File: src/rtl/move_link.sv
// Framed toggle-handshake message link between two boards: TX FIFO -> req/ack toggle transfer -> single-entry RX buffer.
// Latency push->pop >= 1+SETUP+2+SETTLE+accept+2 cycles; tx_ready drops on FIFO full, ack withheld while rx_valid.

module move_link_fifo #(
  parameter int W     = 8,
  parameter int DEPTH = 4,
  localparam int AW   = $clog2(DEPTH)
) (
  input  logic         clk,
  input  logic         rst,
  input  logic         push,
  input  logic [W-1:0] wdat,
  input  logic         pop,
  output logic [W-1:0] rdat,
  output logic         full,
  output logic         empty,
  output logic [AW:0]  level
);
  logic [W-1:0]  mem_q [DEPTH];
  logic [W-1:0]  mem_d [DEPTH];
  logic [AW-1:0] wr_ptr_q, wr_ptr_d;
  logic [AW-1:0] rd_ptr_q, rd_ptr_d;
  logic [AW:0]   level_q, level_d;
  logic          do_push, do_pop;

  assign full    = (level_q == (AW+1)'(DEPTH));
  assign empty   = (level_q == '0);
  assign level   = level_q;
  assign rdat    = mem_q[rd_ptr_q];
  assign do_push = push && !full;
  assign do_pop  = pop && !empty;

  always_comb begin
    mem_d    = mem_q;
    wr_ptr_d = wr_ptr_q;
    rd_ptr_d = rd_ptr_q;
    level_d  = level_q;
    if (do_push) begin
      mem_d[wr_ptr_q] = wdat;
      wr_ptr_d        = wr_ptr_q + AW'(1);
    end
    if (do_pop) rd_ptr_d = rd_ptr_q + AW'(1);
    if (do_push && !do_pop) level_d = level_q + (AW+1)'(1);
    else if (!do_push && do_pop) level_d = level_q - (AW+1)'(1);
  end

  always_ff @(posedge clk or negedge rst) begin
    if (!rst) begin
      mem_q    <= '{default: '0};
      wr_ptr_q <= '0;
      rd_ptr_q <= '0;
      level_q  <= '0;
    end else begin
      mem_q    <= mem_d;
      wr_ptr_q <= wr_ptr_d;
      rd_ptr_q <= rd_ptr_d;
      level_q  <= level_d;
    end
  end
endmodule

module move_link #(
  parameter int MSG_W         = 8,
  parameter int FIFO_DEPTH    = 4,
  parameter int SETUP_CYCLES  = 2,
  parameter int SETTLE_CYCLES = 3,
  parameter int TIMEOUT       = 75000,
  localparam int LW           = $clog2(FIFO_DEPTH) + 1
) (
  input  logic             clk,
  input  logic             rst,
  input  logic [MSG_W-1:0] tx_msg,
  input  logic             tx_valid,
  output logic             tx_ready,
  output logic [MSG_W-1:0] rx_msg,
  output logic             rx_valid,
  input  logic             rx_ready,
  output logic [MSG_W+1:0] link_out,
  input  logic [MSG_W+1:0] link_in,
  output logic [LW-1:0]    fifo_level,
  output logic             tx_timeout
);
  localparam int SUW = (SETUP_CYCLES > 1) ? $clog2(SETUP_CYCLES) : 1;
  localparam int STW = (SETTLE_CYCLES > 1) ? $clog2(SETTLE_CYCLES) : 1;
  localparam int TW  = $clog2(TIMEOUT + 1);

  typedef enum logic [1:0] {TX_IDLE, TX_SETUP, TX_WAIT} tx_state_e;
  typedef enum logic [1:0] {RX_IDLE, RX_SETTLE, RX_HOLD} rx_state_e;

  logic [MSG_W+1:0] sync1_q, sync1_d, sync2_q, sync2_d;
  logic             req_s, ack_s;
  logic [MSG_W-1:0] data_s;

  tx_state_e        tx_state_q, tx_state_d;
  logic [SUW-1:0]   setup_cnt_q, setup_cnt_d;
  logic [TW-1:0]    timer_q, timer_d;
  logic             timeout_q, timeout_d;
  logic             req_q, req_d;
  logic [MSG_W-1:0] tx_dat_q, tx_dat_d;

  rx_state_e        rx_state_q, rx_state_d;
  logic [STW-1:0]   settle_cnt_q, settle_cnt_d;
  logic             last_req_q, last_req_d;
  logic [MSG_W-1:0] rx_msg_q, rx_msg_d;
  logic             rx_vld_q, rx_vld_d;
  logic             ack_q, ack_d;

  logic [MSG_W-1:0] fifo_head;
  logic             fifo_full, fifo_empty, fifo_pop;

  move_link_fifo #(.W(MSG_W), .DEPTH(FIFO_DEPTH)) u_txq (
    .clk   (clk),
    .rst   (rst),
    .push  (tx_valid),
    .wdat  (tx_msg),
    .pop   (fifo_pop),
    .rdat  (fifo_head),
    .full  (fifo_full),
    .empty (fifo_empty),
    .level (fifo_level)
  );

  assign req_s      = sync2_q[MSG_W+1];
  assign ack_s      = sync2_q[MSG_W];
  assign data_s     = sync2_q[MSG_W-1:0];
  assign tx_ready   = !fifo_full;
  assign link_out   = {req_q, ack_q, tx_dat_q};
  assign rx_msg     = rx_msg_q;
  assign rx_valid   = rx_vld_q;
  assign tx_timeout = timeout_q;

  always_comb begin
    sync1_d      = link_in;
    sync2_d      = sync1_q;
    tx_state_d   = tx_state_q;
    setup_cnt_d  = setup_cnt_q;
    timer_d      = timer_q;
    timeout_d    = timeout_q;
    req_d        = req_q;
    tx_dat_d     = tx_dat_q;
    fifo_pop     = 1'b0;
    rx_state_d   = rx_state_q;
    settle_cnt_d = settle_cnt_q;
    last_req_d   = last_req_q;
    rx_msg_d     = rx_msg_q;
    rx_vld_d     = rx_vld_q;
    ack_d        = ack_q;

    case (tx_state_q)
      TX_IDLE: if (!fifo_empty) begin
        tx_dat_d    = fifo_head;
        setup_cnt_d = '0;
        tx_state_d  = TX_SETUP;
      end
      TX_SETUP: if (setup_cnt_q == SUW'(SETUP_CYCLES - 1)) begin
        req_d      = ~req_q;
        timer_d    = '0;
        tx_state_d = TX_WAIT;
      end else begin
        setup_cnt_d = setup_cnt_q + SUW'(1);
      end
      TX_WAIT: if (ack_s == req_q) begin
        fifo_pop   = 1'b1;
        timer_d    = '0;
        tx_state_d = TX_IDLE;
      end else if (timer_q != TW'(TIMEOUT)) begin
        // Never retransmit: a resent move would be applied twice by the peer.
        timer_d = timer_q + TW'(1);
        if (timer_q == TW'(TIMEOUT - 1)) timeout_d = 1'b1;
      end
      default: tx_state_d = TX_IDLE;
    endcase

    case (rx_state_q)
      RX_IDLE: if (req_s != last_req_q) begin
        settle_cnt_d = '0;
        rx_state_d   = RX_SETTLE;
      end
      RX_SETTLE: if (settle_cnt_q == STW'(SETTLE_CYCLES - 1)) begin
        rx_msg_d   = data_s;
        rx_vld_d   = 1'b1;
        last_req_d = req_s;
        rx_state_d = RX_HOLD;
      end else begin
        settle_cnt_d = settle_cnt_q + STW'(1);
      end
      RX_HOLD: if (rx_vld_q && rx_ready) begin
        rx_vld_d   = 1'b0;
        ack_d      = ~ack_q;
        rx_state_d = RX_IDLE;
      end
      default: rx_state_d = RX_IDLE;
    endcase
  end

  always_ff @(posedge clk or negedge rst) begin
    if (!rst) begin
      sync1_q      <= '0;
      sync2_q      <= '0;
      tx_state_q   <= TX_IDLE;
      setup_cnt_q  <= '0;
      timer_q      <= '0;
      timeout_q    <= 1'b0;
      req_q        <= 1'b0;
      tx_dat_q     <= '0;
      rx_state_q   <= RX_IDLE;
      settle_cnt_q <= '0;
      last_req_q   <= 1'b0;
      rx_msg_q     <= '0;
      rx_vld_q     <= 1'b0;
      ack_q        <= 1'b0;
    end else begin
      sync1_q      <= sync1_d;
      sync2_q      <= sync2_d;
      tx_state_q   <= tx_state_d;
      setup_cnt_q  <= setup_cnt_d;
      timer_q      <= timer_d;
      timeout_q    <= timeout_d;
      req_q        <= req_d;
      tx_dat_q     <= tx_dat_d;
      rx_state_q   <= rx_state_d;
      settle_cnt_q <= settle_cnt_d;
      last_req_q   <= last_req_d;
      rx_msg_q     <= rx_msg_d;
      rx_vld_q     <= rx_vld_d;
      ack_q        <= ack_d;
    end
  end
endmodule
File: config.mk
export PLATFORM = asap7
export DESIGN_NAME = move_link
export DESIGN_NICKNAME = d
export VERILOG_FILES = /design/src/rtl/move_link.sv
export SDC_FILE = /design/constraint.sdc
export NUM_CORES = 1
export LEC_CHECK = 0
export BUFFER_PORTS_ARGS = -buffer_cell BUFx2_ASAP7_75t_R
export CELL_PAD_IN_SITES_DETAIL_PLACEMENT = 1
export CELL_PAD_IN_SITES_GLOBAL_PLACEMENT = 2
export CORE_MARGIN = 0.5
export CORE_UTILIZATION = 40
export CORNER = TC
export DETAILED_ROUTE_END_ITERATION = 7
export PLACE_DENSITY_LB_ADDON = 0.1
export SLEW_MARGIN = 20
export SYNTH_ARGS = -nofsm -noshare
export SYNTH_HDL_FRONTEND = slang
export SYNTH_HIERARCHICAL = 1
export SYNTH_MINIMUM_KEEP_SIZE = 0
export SYNTH_SLANG_ARGS = --single-unit
File: constraint.sdc
# times in ps, capacitances in fF
create_clock -name clk -period 330 [get_ports clk]
set_clock_uncertainty 5 [all_clocks]
set_input_delay 49.5 -clock clk [delete_from_list [all_inputs] [get_ports clk]]
set_output_delay 49.5 -clock clk [all_outputs]
set_load 1 [all_outputs]
---- After elaboration in Yosys (flattened, before gate mapping) ----
Cells that the tools add are included.
storage, ports and cells
  register bits after elaboration ......... 104
  input bits .............................. 22
  output and inout bits ................... 24
  logic and storage cells ................. 115
operators by class
  add/sub/neg operators ................... 7
  order comparisons ....................... 3
  eq/ne operators ......................... 18
  muxes and demuxes ....................... 31
  bitwise operators ....................... 6
  reductions and logical operators ........ 29
operators with widths
  cell                     number
  $mux W17                 3
  $pmux W17 S2             1
  $bwmux W32               1
  $mux W8                  3
  $add A17 B1 Y17 const B  1
  $eq A17 B17 Y1 const B   1
  $ne A17 B17 Y1 const B   1
  $bmux W8 S2              1
  $demux W8 S2             1
  $mux W2                  8
  $reduce_and A3 Y1        5
  $ne A2 B2 Y1 const B     7
  $pmux W2 S3              2
  $reduce_and A2 Y1        5
  $reduce_bool A2 Y1       5
  $add A2 B1 Y2 const B    3
  $eq A2 B2 Y1 const B     3
  $ge A3 B3 Y1 const B     2
  $logic_and A1 B1 Y1      6
  $mux W1                  6
  $mux W3                  2
  $not A2 Y3               2
  $eq A2 B1 Y1 const B     2
  $logic_not A1 Y1         4
  other kinds (14)         19

---- Depth between registers and ports, before layout ----
Gate-level depths: netlist of run 1.
  depth after elaboration ................. 7
  mapped depth ............................ 8
  depth with buffers taken out ............ 6

---- Modules after synthesis ----
Netlist of run 1, hierarchy kept.
by module, submodules not included
  module          times used  cells each  area each (um2)  sequential area each (um2)
  move_link       1           282         43.580           24.640
  move_link_fifo  1           214         31.260           14.784

---- Worst setup path after synthesis of run 1 ----
Ideal clock, no wire load.
  kind .................................... register -> register
  from .................................... register req_q
  to ...................................... register timer_q[10]
  library setup time ...................... 21.7 ps
  arrival time ............................ 279.1 ps
  data required time ...................... 303.3 ps
  path slack .............................. 24.1 ps
  stages on the path, launching flop included .. 8
  path buffers ............................ 2
  period minus slack after synthesis ...... 305.9 ps
  cells stage by stage .................... DFFASRHQNx1 XNOR2x1 OR3x1 BUFx3 OR3x1 BUFx3 OAI21x1 AO221x1
on the way
  cells in the longest elaborated chain, start to end .. 3
  elaborated cells between the ends (all ways) .. 5
  classes of those cells .................. eq/ne (2); mux (2); reduce/logical (1)
ends and longest elaborated chain
  element                                                             RTL line  text
  start: declaration                                                  98        logic req_q, req_d;
  start signal: assignment                                            219       req_q <= req_d;
  $eq A1 B1 Y1 *                                                      162       TX_WAIT: if (ack_s == req_q) begin
  $ne A3 B3 Y1 (no source line) or $mux W17 (tied branches)           n/a
  $reduce_and A3 Y1 (no source line) or $pmux W17 S2 (tied branches)  n/a
  end signal: assignment                                              217       timer_q <= timer_d;
  end: declaration                                                    96        logic [TW-1:0] timer_q, timer_d;
Mark *: on every way between the ends. The rest lies on a longest branch, timed or not.
A chain may end at the register's enable or synchronous reset.

---- Final worst setup path of run 1 ----
  from .................................... register req_q
  to ...................................... register timer_q[8]
The elaborated chain is that of the path after synthesis.

==> metrics.txt, run 1 <==
clock-pin slew on the worst setup and hold paths 30 ps; global-route wire length before repair 2.33 mm; antenna-violating nets left 0; total routing usage reported by global routing 0.0839; required time at the worst-slack endpoint 384 ps; starting density of the core 0.407; Via-to-Cell Ratio 6.27; TritonCTS clock tree built; Critical Path Sink Type flop; clock group share of total power 0.129; remaining max-slew budget at the tightest pin 0.523; Post-layout nets 704; leftover overflow at the end of global routing 0; gr busiest metal M2; Max-Cap Viols 0; power density normalized to cell area 17,200 nW/um2; hold violation count in the final report 0; total length of routed wires 1.36 mm; fraction of final layout cells with drive strength greater than 1 0.277; launching element type of the critical path flop; maximum fanout along the worst path 6; sequential group share of total power 0.393; internal power 0.952 mW; number of levels in the clock H-tree 3; Syn Inst Count 496; share of the clock period used by the worst path after layout 0.925; number of distinct library cells after synthesis 35; M3 GRT Util 0.177; Post-DP HPWL 947 um; clock buffer count from CTS 9; M4 global-route usage 0.0149; # clock sinks 104; clk buf depth 2; setup_tns 0 ps; # port buffers 45; die boundary width 14.7 um; Routed wire per std cell 1.73 um; final core utilization 0.482; outcome completed; number of iterations in the first detailed-routing pass 3; number of storage elements in the synthesis netlist 104; Final setup viols 0; DIE AREA 215 um2; Top-Level Pins 46; Via Count 4,922; # rows 50; Floorplan Core Area 184 um2; maximum operating frequency 3280 MHz; syn avg cell area 0.151 um2; DRC 0; post-cts repair resize count 0; register area share after synthesis 0.527; Reg area 39.4 um2; Skew-Pair Late Insertion Delay 67 ps; final design instance area without fill 88.6 um2; setup repair after global routing missed its margin false; critical path type reg2reg; layout-stage area growth over the synthesis result 18.4%; net load switching power 0.570 mW; leakage component of the power 55.9 nW; worst slew pin tran 153 ps; top_reg_cell synth DFFASRHQNx1_ASAP7_75t_R; wire length on M2 559 um; M3 layer wire length in the routed design 718 um; root buffer cell BUFx4_ASAP7_75t_R; area occupied by multi-input gates 29.2 um2; clock period minus final worst setup slack 305 ps; M2 Track Usage GR 0.192; diode insertion count for antenna repair 0; die extent in y 14.7 um; routed wl M4 46 um; share of total power consumed by net switching 0.375; combinational group share of total power 0.478; final weighted congestion of routability-driven global placement 0.549; max-slew violation count 0; class of the tightest hold or removal check in2reg; Filler Cell Count 1,236; data arrival time of the worst path 359 ps; Post-Synthesis Cell Area 74.8 um2; initial DRC count 115; maximum number of pins on one net before global-route repair 78; fraction of registers with async set or reset after synthesis 1.00; via count of the first global-routing pass 4,971; commonest cells after routing, fill and taps aside DFFASRHQNx1_ASAP7_75t_R (104), TIEHIx1_ASAP7_75t_R (104), BUFx2_ASAP7_75t_R (78), INVx1_ASAP7_75t_R (74), AO21x1_ASAP7_75t_R (55); count of warnings emitted by yosys 33; Peak supply drop 3630 uV; placed cell areas 84.7 um2
[cells in the mapped netlist, types with 2 or more instances]
library cell             count  area [um2]
AND2x2_ASAP7_75t_R           4       0.350
TIEHIx1_ASAP7_75t_R          2      0.0875
AND2x4_ASAP7_75t_R           2       0.292
OAI22x1_ASAP7_75t_R          7        1.02
OR2x2_ASAP7_75t_R            7       0.612
XNOR2x2_ASAP7_75t_R          6       0.962
OAI21x1_ASAP7_75t_R          9        1.05
XOR2x2_ASAP7_75t_R           5       0.802
OA21x2_ASAP7_75t_R          32        3.27
OR3x1_ASAP7_75t_R           17        1.49
NAND2x1_ASAP7_75t_R         50        4.37
AND4x1_ASAP7_75t_R           6       0.612
BUFx2_ASAP7_75t_R           12       0.875
NOR2x1_ASAP7_75t_R          32        2.80
AO221x1_ASAP7_75t_R          3       0.437
OR4x1_ASAP7_75t_R            7       0.714
BUFx3_ASAP7_75t_R            4       0.350
INVx1_ASAP7_75t_R           74        3.24
OA211x2_ASAP7_75t_R         16        1.87
DFFASRHQNx1_ASAP7_75t_R    104        39.4
OR5x1_ASAP7_75t_R            3       0.350
BUFx6f_ASAP7_75t_R           9        1.31
AO21x1_ASAP7_75t_R          55        4.81
AND3x1_ASAP7_75t_R          10       0.875
AOI21x1_ASAP7_75t_R         10        1.17
[critical path: stages (launching register included)]
cell and delay (ps):
DFFASRHQNx1_ASAP7_75t_R 76, XNOR2x1_ASAP7_75t_R 36, OR3x1_ASAP7_75t_R 36, OR3x1_ASAP7_75t_R 48, BUFx3_ASAP7_75t_R 32, OAI21x1_ASAP7_75t_R 41
OAI22x1_ASAP7_75t_R 20
[cells by family after synthesis]
kind of cell	synth area share
flip-flops	0.527
buffers and inverters	0.0814
AO/OA/AOI/OAI	0.190
AND/OR/NAND/NOR	0.175
other	0.00117
XOR/XNOR	0.0259
[power by group through the flow]
stage / clock network (mW) / registers (mW) / logic, mW
after global routing: 0.212 / 0.608 / 0.774
final: 0.196 / 0.598 / 0.728
after global placement: 0 / 0.609 / 0.717
after CTS: 0.200 / 0.600 / 0.734
after detailed placement: 0 / 0.611 / 0.725
after floorplan: 0 / 0.607 / 0.622
[layer usage]
metal | share of wire | vias to the layer above
M1 | - | 1888
M2 | 0.41 | 2836
M3 | 0.53 | 145
M4 | 0.034 | 53
M5 | 0.024 | 0
M6 | 0 | 0
M7 | 0 | -
[flip-flops by register name, summed over array words and instances (netlist names)]
name,flops
settle_cnt_q,2
rx_valid,1
last_req_q,1
rx_state_q,2
u_txq/wr_ptr_q,2
req_q,1
sync2_q,10
u_txq/rd_ptr_q,2
rx_msg,8
timer_q,17
tx_dat_q,8
setup_cnt_q,1
u_txq/mem_q,32
ack_q,1
tx_state_q,2
tx_timeout,1
u_txq/level,3
sync1_q,10
[area by class of cell]
type                       count  area share
tie                          104      0.0513
clock inverter                 2     0.00214
tap                          100      0.0329
inverter                      75      0.0372
clock buffer                  12      0.0151
timing repair buffer          99      0.0864
multi-input combinational    289       0.330
sequential                   104       0.445
[per-stage QoR]
| stage | hold slack, ps | std cells | power, mW | setup slack, ps |
|---|---|---|---|---|
| final | 7.36 | 785 | 1.52 | 24.7 |
| after global routing | 2.39 | 785 | 1.59 | 15.1 |
| after CTS | 5.09 | 785 | 1.53 | 25.3 |
| after detailed placement | 42.2 | 738 | 1.34 | 25.3 |
| after global placement | 41.7 | 738 | 1.33 | 30.4 |
| after floorplan | 23.3 | 598 | 1.23 | 24.1 |
[path summary, 6_finish.rpt]
check | start | end | slack (ps) | cells past startpoint
worst min register to register | sync1_q[6]$_DFF_PN0_ | sync2_q[6]$_DFF_PN0_ | 38 | 1
worst max register to register | req_q$_DFFE_PN0P_ | timer_q[8]$_DFFE_PN0P_ | 25 | 6
min in group asynchronous | rst | rx_state_q[1]$_DFFE_PN0P_ | 14 | 4
worst min-delay path | link_in[0] | sync1_q[0]$_DFF_PN0_ | 7 | 3
worst max-delay path | req_q$_DFFE_PN0P_ | timer_q[8]$_DFFE_PN0P_ | 25 | 6
max in group asynchronous | rst | timer_q[0]$_DFFE_PN0P_ | 219 | 5
[what timing repair did]
action / CTS / global route
endpoints found under the setup margin: 0 / 0
setup buffers: 0 / 0
hold buffers: 33 / 0
endpoints found under the hold margin: 67 / 0
(Power assumes the default switching activity.)
==> run 2, diff against run 1 <==
Settings changed: BUFFER_PORTS_ARGS -buffer_cell BUFx2_ASAP7_75t_R to -buffer_cell BUFx4_ASAP7_75t_R, REMOVE_ABC_BUFFERS set to 1.
==> metrics.txt, run 2 (synthesis gave the netlist of run 1 again) <==
share of the clock period used by the worst path after layout 0.926 (about the same); total routing usage reported by global routing 0.0832 (-0.000631); commonest cells after routing, fill and taps aside DFFASRHQNx1_ASAP7_75t_R (104), TIEHIx1_ASAP7_75t_R (104), INVx1_ASAP7_75t_R (74), AO21x1_ASAP7_75t_R (55), BUFx4_ASAP7_75t_R (54); Skew-Pair Late Insertion Delay 68 ps (about the same); maximum operating frequency 3270 MHz (about the same); top flop regs u_txq/mem_q: 32 flops, timer_q: 17 flops; Post-layout nets 699 (-0.71%); hold violation count in the final report 0 (unchanged); reg-to-reg setup timing slack 24 ps (about the same); remaining max-slew budget at the tightest pin 0.497 (-0.0258); hold_ws 5.58 ps (-1.78 ps); clock period minus final worst setup slack 306 ps (+0.197 ps); most flop-heavy register u_txq/mem_q; antenna-violating nets left 0 (unchanged); via count of the first global-routing pass 4,838 (-2.7%); Top-Level Pins 46 (unchanged); Via-to-Cell Ratio 6.26 (-0.14%); maximum number of pins on one net before global-route repair 48 (-38%); clk buf depth 2 (unchanged); class of the tightest hold or removal check in2reg; starting density of the core 0.407 (unchanged); Endpoint, Worst Hold u_txq/mem_q[0]$_DFFE_PN0P_; cell depth of the worst hold path 2 (-1); Hold Path Origin tx_msg[0]; critical path type reg2reg; # clock sinks 104 (unchanged); fraction of final layout cells with drive strength greater than 1 0.273 (-0.00424); number of levels in the clock H-tree 3 (unchanged); # port buffers 45 (unchanged); final weighted congestion of routability-driven global placement 0.534 (-2.7%); global-route wire length before repair 2.28 mm (-1.9%); max-slew violation count 0 (unchanged); number of buffers added for setup after CTS 0 (unchanged); number of iterations in the first detailed-routing pass 4 (+1); Critical Path Sink Type flop; number of flip-flops under the largest register name 32 (unchanged); # rows 50 (unchanged); Final setup viols 0 (unchanged); worst slew pin tran 161 ps (+8.27 ps); area occupied by multi-input gates 29.2 um2 (unchanged); post-cts repair resize count 0 (unchanged); required time at the worst-slack endpoint 373 ps (-11 ps); Post-DP HPWL 958 um (+1.1%); TritonCTS clock tree built; die boundary width 14.7 um (unchanged); Via Count 4,890 (-0.65%); power density normalized to cell area 17,400 nW/um2 (+1.2%); total length of routed wires 1.37 mm (+0.81%); Max-Cap Viols 0 (unchanged); origin of the critical flop-to-flop path req_q$_DFFE_PN0P_; clock-pin slew on the worst setup and hold paths 30 ps (about the same); leakage component of the power 58.7 nW (+5.1%); DIE AREA 215 um2 (unchanged); initial DRC count 77 (-33%); Peak supply drop 4530 uV (+25%); cell count of the worst reg-to-reg path 5 (-1); maximum fanout along the worst path 9 (+3); layout-stage area growth over the synthesis result 20.4%; DRC 0 (unchanged); Reg area 39.4 um2 (unchanged); clock buffer count from CTS 9 (unchanged); RR Endpoint timer_q[3]$_DFFE_PN0P_; diode insertion count for antenna repair 0 (unchanged); Filler Cell Count 1,233 (-0.24%); outcome completed; leftover overflow at the end of global routing 0 (unchanged); root buffer cell BUFx4_ASAP7_75t_R; setup repair after global routing missed its margin false; Floorplan Core Area 184 um2 (unchanged); setup_tns 0 ps (unchanged); launching element type of the critical path flop; data arrival time of the worst path 348 ps (-11 ps); Routed wire per std cell 1.75 um (+1.3%); die extent in y 14.7 um (unchanged)
[run 2: changes by cell type in the layout (fill, tap and decap cells not counted), sizes merged]
cell     change
INV          -1
BUF          -4
CKINVDC      +1
[run 2: report_power, final]
group	total, mW	internal (mW)	switching, mW
Clock	0.224	0.101	0.123
Sequential	0.613	0.509	0.104
Combinational	0.729	0.384	0.345
Total	1.57	0.995	0.572
[run 2: layout make-up]
cell class | count | area share
sequential | 104 | 0.438
multi-input combinational | 289 | 0.324
timing repair buffer | 94 | 0.0951
tie | 104 | 0.0505
inverter | 75 | 0.0366
tap | 100 | 0.0324
clock buffer | 13 | 0.0189
clock inverter | 2 | 0.00453
[run 2: how the worst max path moves through the flow]
| stage | from | endpoint | slack [ps] |
|---|---|---|---|
| 4_1_cts | u_txq/level[0]$_DFFE_PN0P_ | tx_ready | 21 |
| 2_1_floorplan | req_q$_DFFE_PN0P_ | timer_q[3]$_DFFE_PN0P_ | 12 |
| 3_5_place_dp | req_q$_DFFE_PN0P_ | timer_q[3]$_DFFE_PN0P_ | 29 |
| 3_3_place_gp | req_q$_DFFE_PN0P_ | tx_timeout$_DFFE_PN0P_ | 34 |
| 5_1_grt | tx_state_q[1]$_DFFE_PN0P_ | timer_q[3]$_DFFE_PN0P_ | 9 |
| 6_report | req_q$_DFFE_PN0P_ | timer_q[3]$_DFFE_PN0P_ | 24 |
[run 2: what timing repair did]
item / 4_1_cts / 5_1_grt
setup endpoints to repair: 0 / 0
hold buffers: 21 / 8
hold endpoints to repair: 48 / 19
[run 2: worst max-delay path, cell delays in order (launching register included)]
cell,delay [ps]
DFFASRHQNx1_ASAP7_75t_R,77
XNOR2x1_ASAP7_75t_R,36
OR3x1_ASAP7_75t_R,37
OR3x1_ASAP7_75t_R,46
OAI21x1_ASAP7_75t_R,45
AO32x1_ASAP7_75t_R,39
[run 2: stage by stage]
| step | instances | cell area [um2] | worst slack [ps] | util | total power, mW |
|---|---|---|---|---|---|
| after floorplan | 572 | 76.5 | 12.5 | - | 1.17 |
| after global placement | 737 | 85.9 | 34.0 | 0.467 | 1.34 |
| after detailed placement | 737 | 85.9 | 28.6 | 0.467 | 1.35 |
| after CTS | 773 | 89.5 | 21.2 | 0.487 | 1.58 |
| after global routing | 781 | 90.1 | 8.56 | 0.490 | 1.64 |
| final | 781 | 90.1 | 24.5 | 0.490 | 1.57 |
[run 2: per-layer routing]
metal  vias up  GRT usage  wire (um)
M1        1879          -          -
M2        2805      0.181        541
M3         172      0.179        723
M4          34     0.0205         72
M5           0     0.0246         32
M6           0          0          0
M7           -          0          0
==> run 3, diff against run 2 <==
Clock period 330 ps to 300 ps, I/O delays scaled along.
==> metrics.txt, run 3 (synthesis gave the netlist of run 1 again) <==
RR Endpoint timer_q[8]$_DFFE_PN0P_; Critical Path Sink Type flop; total power after layout 1.75 mW (+12%); internal power 1.10 mW (+10%); clock-pin slew on the worst setup and hold paths 32 ps (+2 ps); most numerous cell on the critical path OR3x1_ASAP7_75t_R; Skew-Pair Late Insertion Delay 68 ps (about the same); critical path type reg2reg; Final setup viols 0 (unchanged); clock buffer count from CTS 9 (unchanged); Worst Slack Setup Final 9.79 ps (-14.7 ps); total length of routed wires 1.38 mm (+1.0%); count of cell instances traversed by the critical path 6 (+1); reg-to-reg setup timing slack 10 ps (-15 ps); # clock sinks 104 (unchanged); class of the tightest hold or removal check in2reg; combinational group share of total power 0.491 (+0.025); launching element type of the critical path flop; data arrival time of the worst path 345 ps (-3 ps); Post-layout nets 716 (+2.4%); via count of the first global-routing pass 4,936 (+2.0%); share of the clock period used by the worst path after layout 0.967 (+0.0415); fraction of final layout cells with drive strength greater than 1 0.292 (+0.0187); required time at the worst-slack endpoint 355 ps (-18 ps); outcome completed; Via-to-Cell Ratio 6.17 (-1.5%); global-route wire length before repair 2.29 mm (+0.39%); remaining max-slew budget at the tightest pin 0.592 (+0.0948); maximum number of pins on one net before global-route repair 51 (+6.3%); worst slew pin tran 131 ps (-30.3 ps); clock group share of total power 0.133 (-0.010); Top-Level Pins 46 (unchanged); # port buffers 45 (unchanged); maximum operating frequency 3450 MHz (+5.3%); clock period minus final worst setup slack 290 ps (-15.3 ps); clk buf depth 2 (unchanged); share of total power consumed by net switching 0.374 (+0.00854); number of flip-flops under the largest register name 32 (unchanged); Filler Cell Count 1,241 (+0.65%); number of iterations in the first detailed-routing pass 3 (-1); # rows 50 (unchanged); die boundary width 14.7 um (unchanged); leakage component of the power 60.8 nW (+3.5%); cell count of the worst reg-to-reg path 6 (+1); Worst setup endpoint timer_q[8]$_DFFE_PN0P_; final design instance area without fill 91.7 um2 (+1.8%); root buffer cell BUFx4_ASAP7_75t_R; Routed wire per std cell 1.73 um (-1.3%); DRC 0 (unchanged); DIE AREA 215 um2 (unchanged); antenna-violating nets left 0 (unchanged); initial DRC count 96 (+25%); TritonCTS clock tree built; hold violation count in the final report 0 (unchanged); Max-Cap Viols 0 (unchanged); largest incremental delay on the critical path 74 ps (-3 ps); Post-DP HPWL 954 um (-0.40%); die extent in y 14.7 um (unchanged); Post-Place Setup Slack 8.89 ps (-19.7 ps); commonest cells after routing, fill and taps aside DFFASRHQNx1_ASAP7_75t_R (104), TIEHIx1_ASAP7_75t_R (104), INVx1_ASAP7_75t_R (74), AO21x1_ASAP7_75t_R (55), BUFx4_ASAP7_75t_R (54); setup repair after global routing missed its margin false; diode insertion count for antenna repair 0 (unchanged); Peak supply drop 4430 uV (-2.1%); wire length on M2 592 um (+9.4%); power density normalized to cell area 19,100 nW/um2 (+9.8%); M3 layer wire length in the routed design 699 um (-3.3%); number of levels in the clock H-tree 3 (unchanged); setup_tns 0 ps (unchanged); Slowest-stage cell, CP DFFASRHQNx1_ASAP7_75t_R; origin of the critical flop-to-flop path sync2_q[8]$_DFF_PN0_; routed wl M4 61 um (-15%); layout-stage area growth over the synthesis result 22.5%; leftover overflow at the end of global routing 0 (unchanged); placed cell areas 87.0 um2 (+1.3%); worst-path cell chain XNOR2x1, OR3x1, OR3x1, BUFx6f, OAI21x1, OAI22x1; hold_ws 8.55 ps (+2.97 ps); Floorplan Core Area 184 um2 (unchanged); maximum fanout along the worst path 6 (-3); total routing usage reported by global routing 0.0832 (-0.0000913); Buf/Inv on CP 1 (+1); most flop-heavy register u_txq/mem_q; net load switching power 0.654 mW (+14%); Via Count 4,927 (+0.76%); Critical path origin sync2_q[8]$_DFF_PN0_; starting density of the core 0.407 (unchanged); sequential group share of total power 0.376 (-0.015); final weighted congestion of routability-driven global placement 0.554 (+3.8%); max-slew violation count 0 (unchanged); category of cells accounting for the largest share of critical-path delay simple AND/OR/NAND/NOR gates; top flop regs u_txq/mem_q: 32 flops, timer_q: 17 flops
[run 3: cell count changes in the layout (fill, tap and decap cells not counted)]
cell / change
INVx3_ASAP7_75t_R: +1
BUFx10_ASAP7_75t_R: -3
BUFx3_ASAP7_75t_R: +12
BUFx8_ASAP7_75t_R: -1
BUFx6f_ASAP7_75t_R: +4
CKINVDCx6p67_ASAP7_75t_R: +1
INVx5_ASAP7_75t_R: +1
INVx4_ASAP7_75t_R: +1
BUFx2_ASAP7_75t_R: +2
[run 3: per-layer routing]
metal	up-vias	part of all wire	global-route usage
M5	0	0.022	0.0242
M1	1914	-	-
M3	139	0.51	0.171
M6	0	0	0
M7	-	0	0
M2	2839	0.43	0.195
M4	35	0.044	0.0158
[run 3: cell type report]
type	instances	area, um2	share of cell area
clock buffers	10	1.12	0.0122
inverters	75	3.30	0.0359
flip-flops and latches	104	39.4	0.430
repair buffers	111	10.1	0.111
tie cells	104	4.55	0.0496
well taps	100	2.92	0.0318
clock inverters	6	1.02	0.0111
multi-input cells	289	29.2	0.319
[run 3: timing repair]
action / in CTS / in global routing
endpoints found under the hold margin: 90 / 4
setup buffers: 2 / 1
hold buffers: 30 / 1
gates resized for setup: 0 / 0
pin swaps: 0 / 1
setup endpoints to repair: 1 / 6
[run 3: worst register-to-register path, delay by kind of cell, from the launching register on]
kind,cells,stage delay (ps)
and+or+nand+nor,2,83
DFF,1,74
AOI/OAI and AO/OA,2,62
xor gates and xnor gates,1,30
buffers and inverters,1,29
[run 3: power groups by stage]
| stage | registers (mW) | logic (mW) | clock network (mW) |
|---|---|---|---|
| floorplan | 0.711 | 0.581 | 0 |
| global placement | 0.674 | 0.830 | 0 |
| detailed placement | 0.676 | 0.839 | 0 |
| CTS | 0.661 | 0.859 | 0.237 |
| global route | 0.669 | 0.907 | 0.253 |
| finish | 0.659 | 0.859 | 0.233 |
[run 3: metrics by stage]
stage,std cells,utilization
floorplan,572,-
global placement,749,0.473
detailed placement,749,0.473
CTS,797,0.498
global route,799,0.499
finish,799,0.499
[run 3: worst min-delay path by stage]
| stage | from | endpoint | depth (start not counted) |
|---|---|---|---|
| CTS | rst | u_txq/mem_q[29]$_DFFE_PN0P_ | 2 |
| global route | link_in[0] | sync1_q[0]$_DFF_PN0_ | 3 |
| detailed placement | sync1_q[3]$_DFF_PN0_ | sync2_q[3]$_DFF_PN0_ | 1 |
| finish | link_in[8] | sync1_q[8]$_DFF_PN0_ | 3 |
| global placement | sync1_q[3]$_DFF_PN0_ | sync2_q[3]$_DFF_PN0_ | 1 |
| floorplan | rst | ack_q$_DFFE_PN0P_ | 0 |
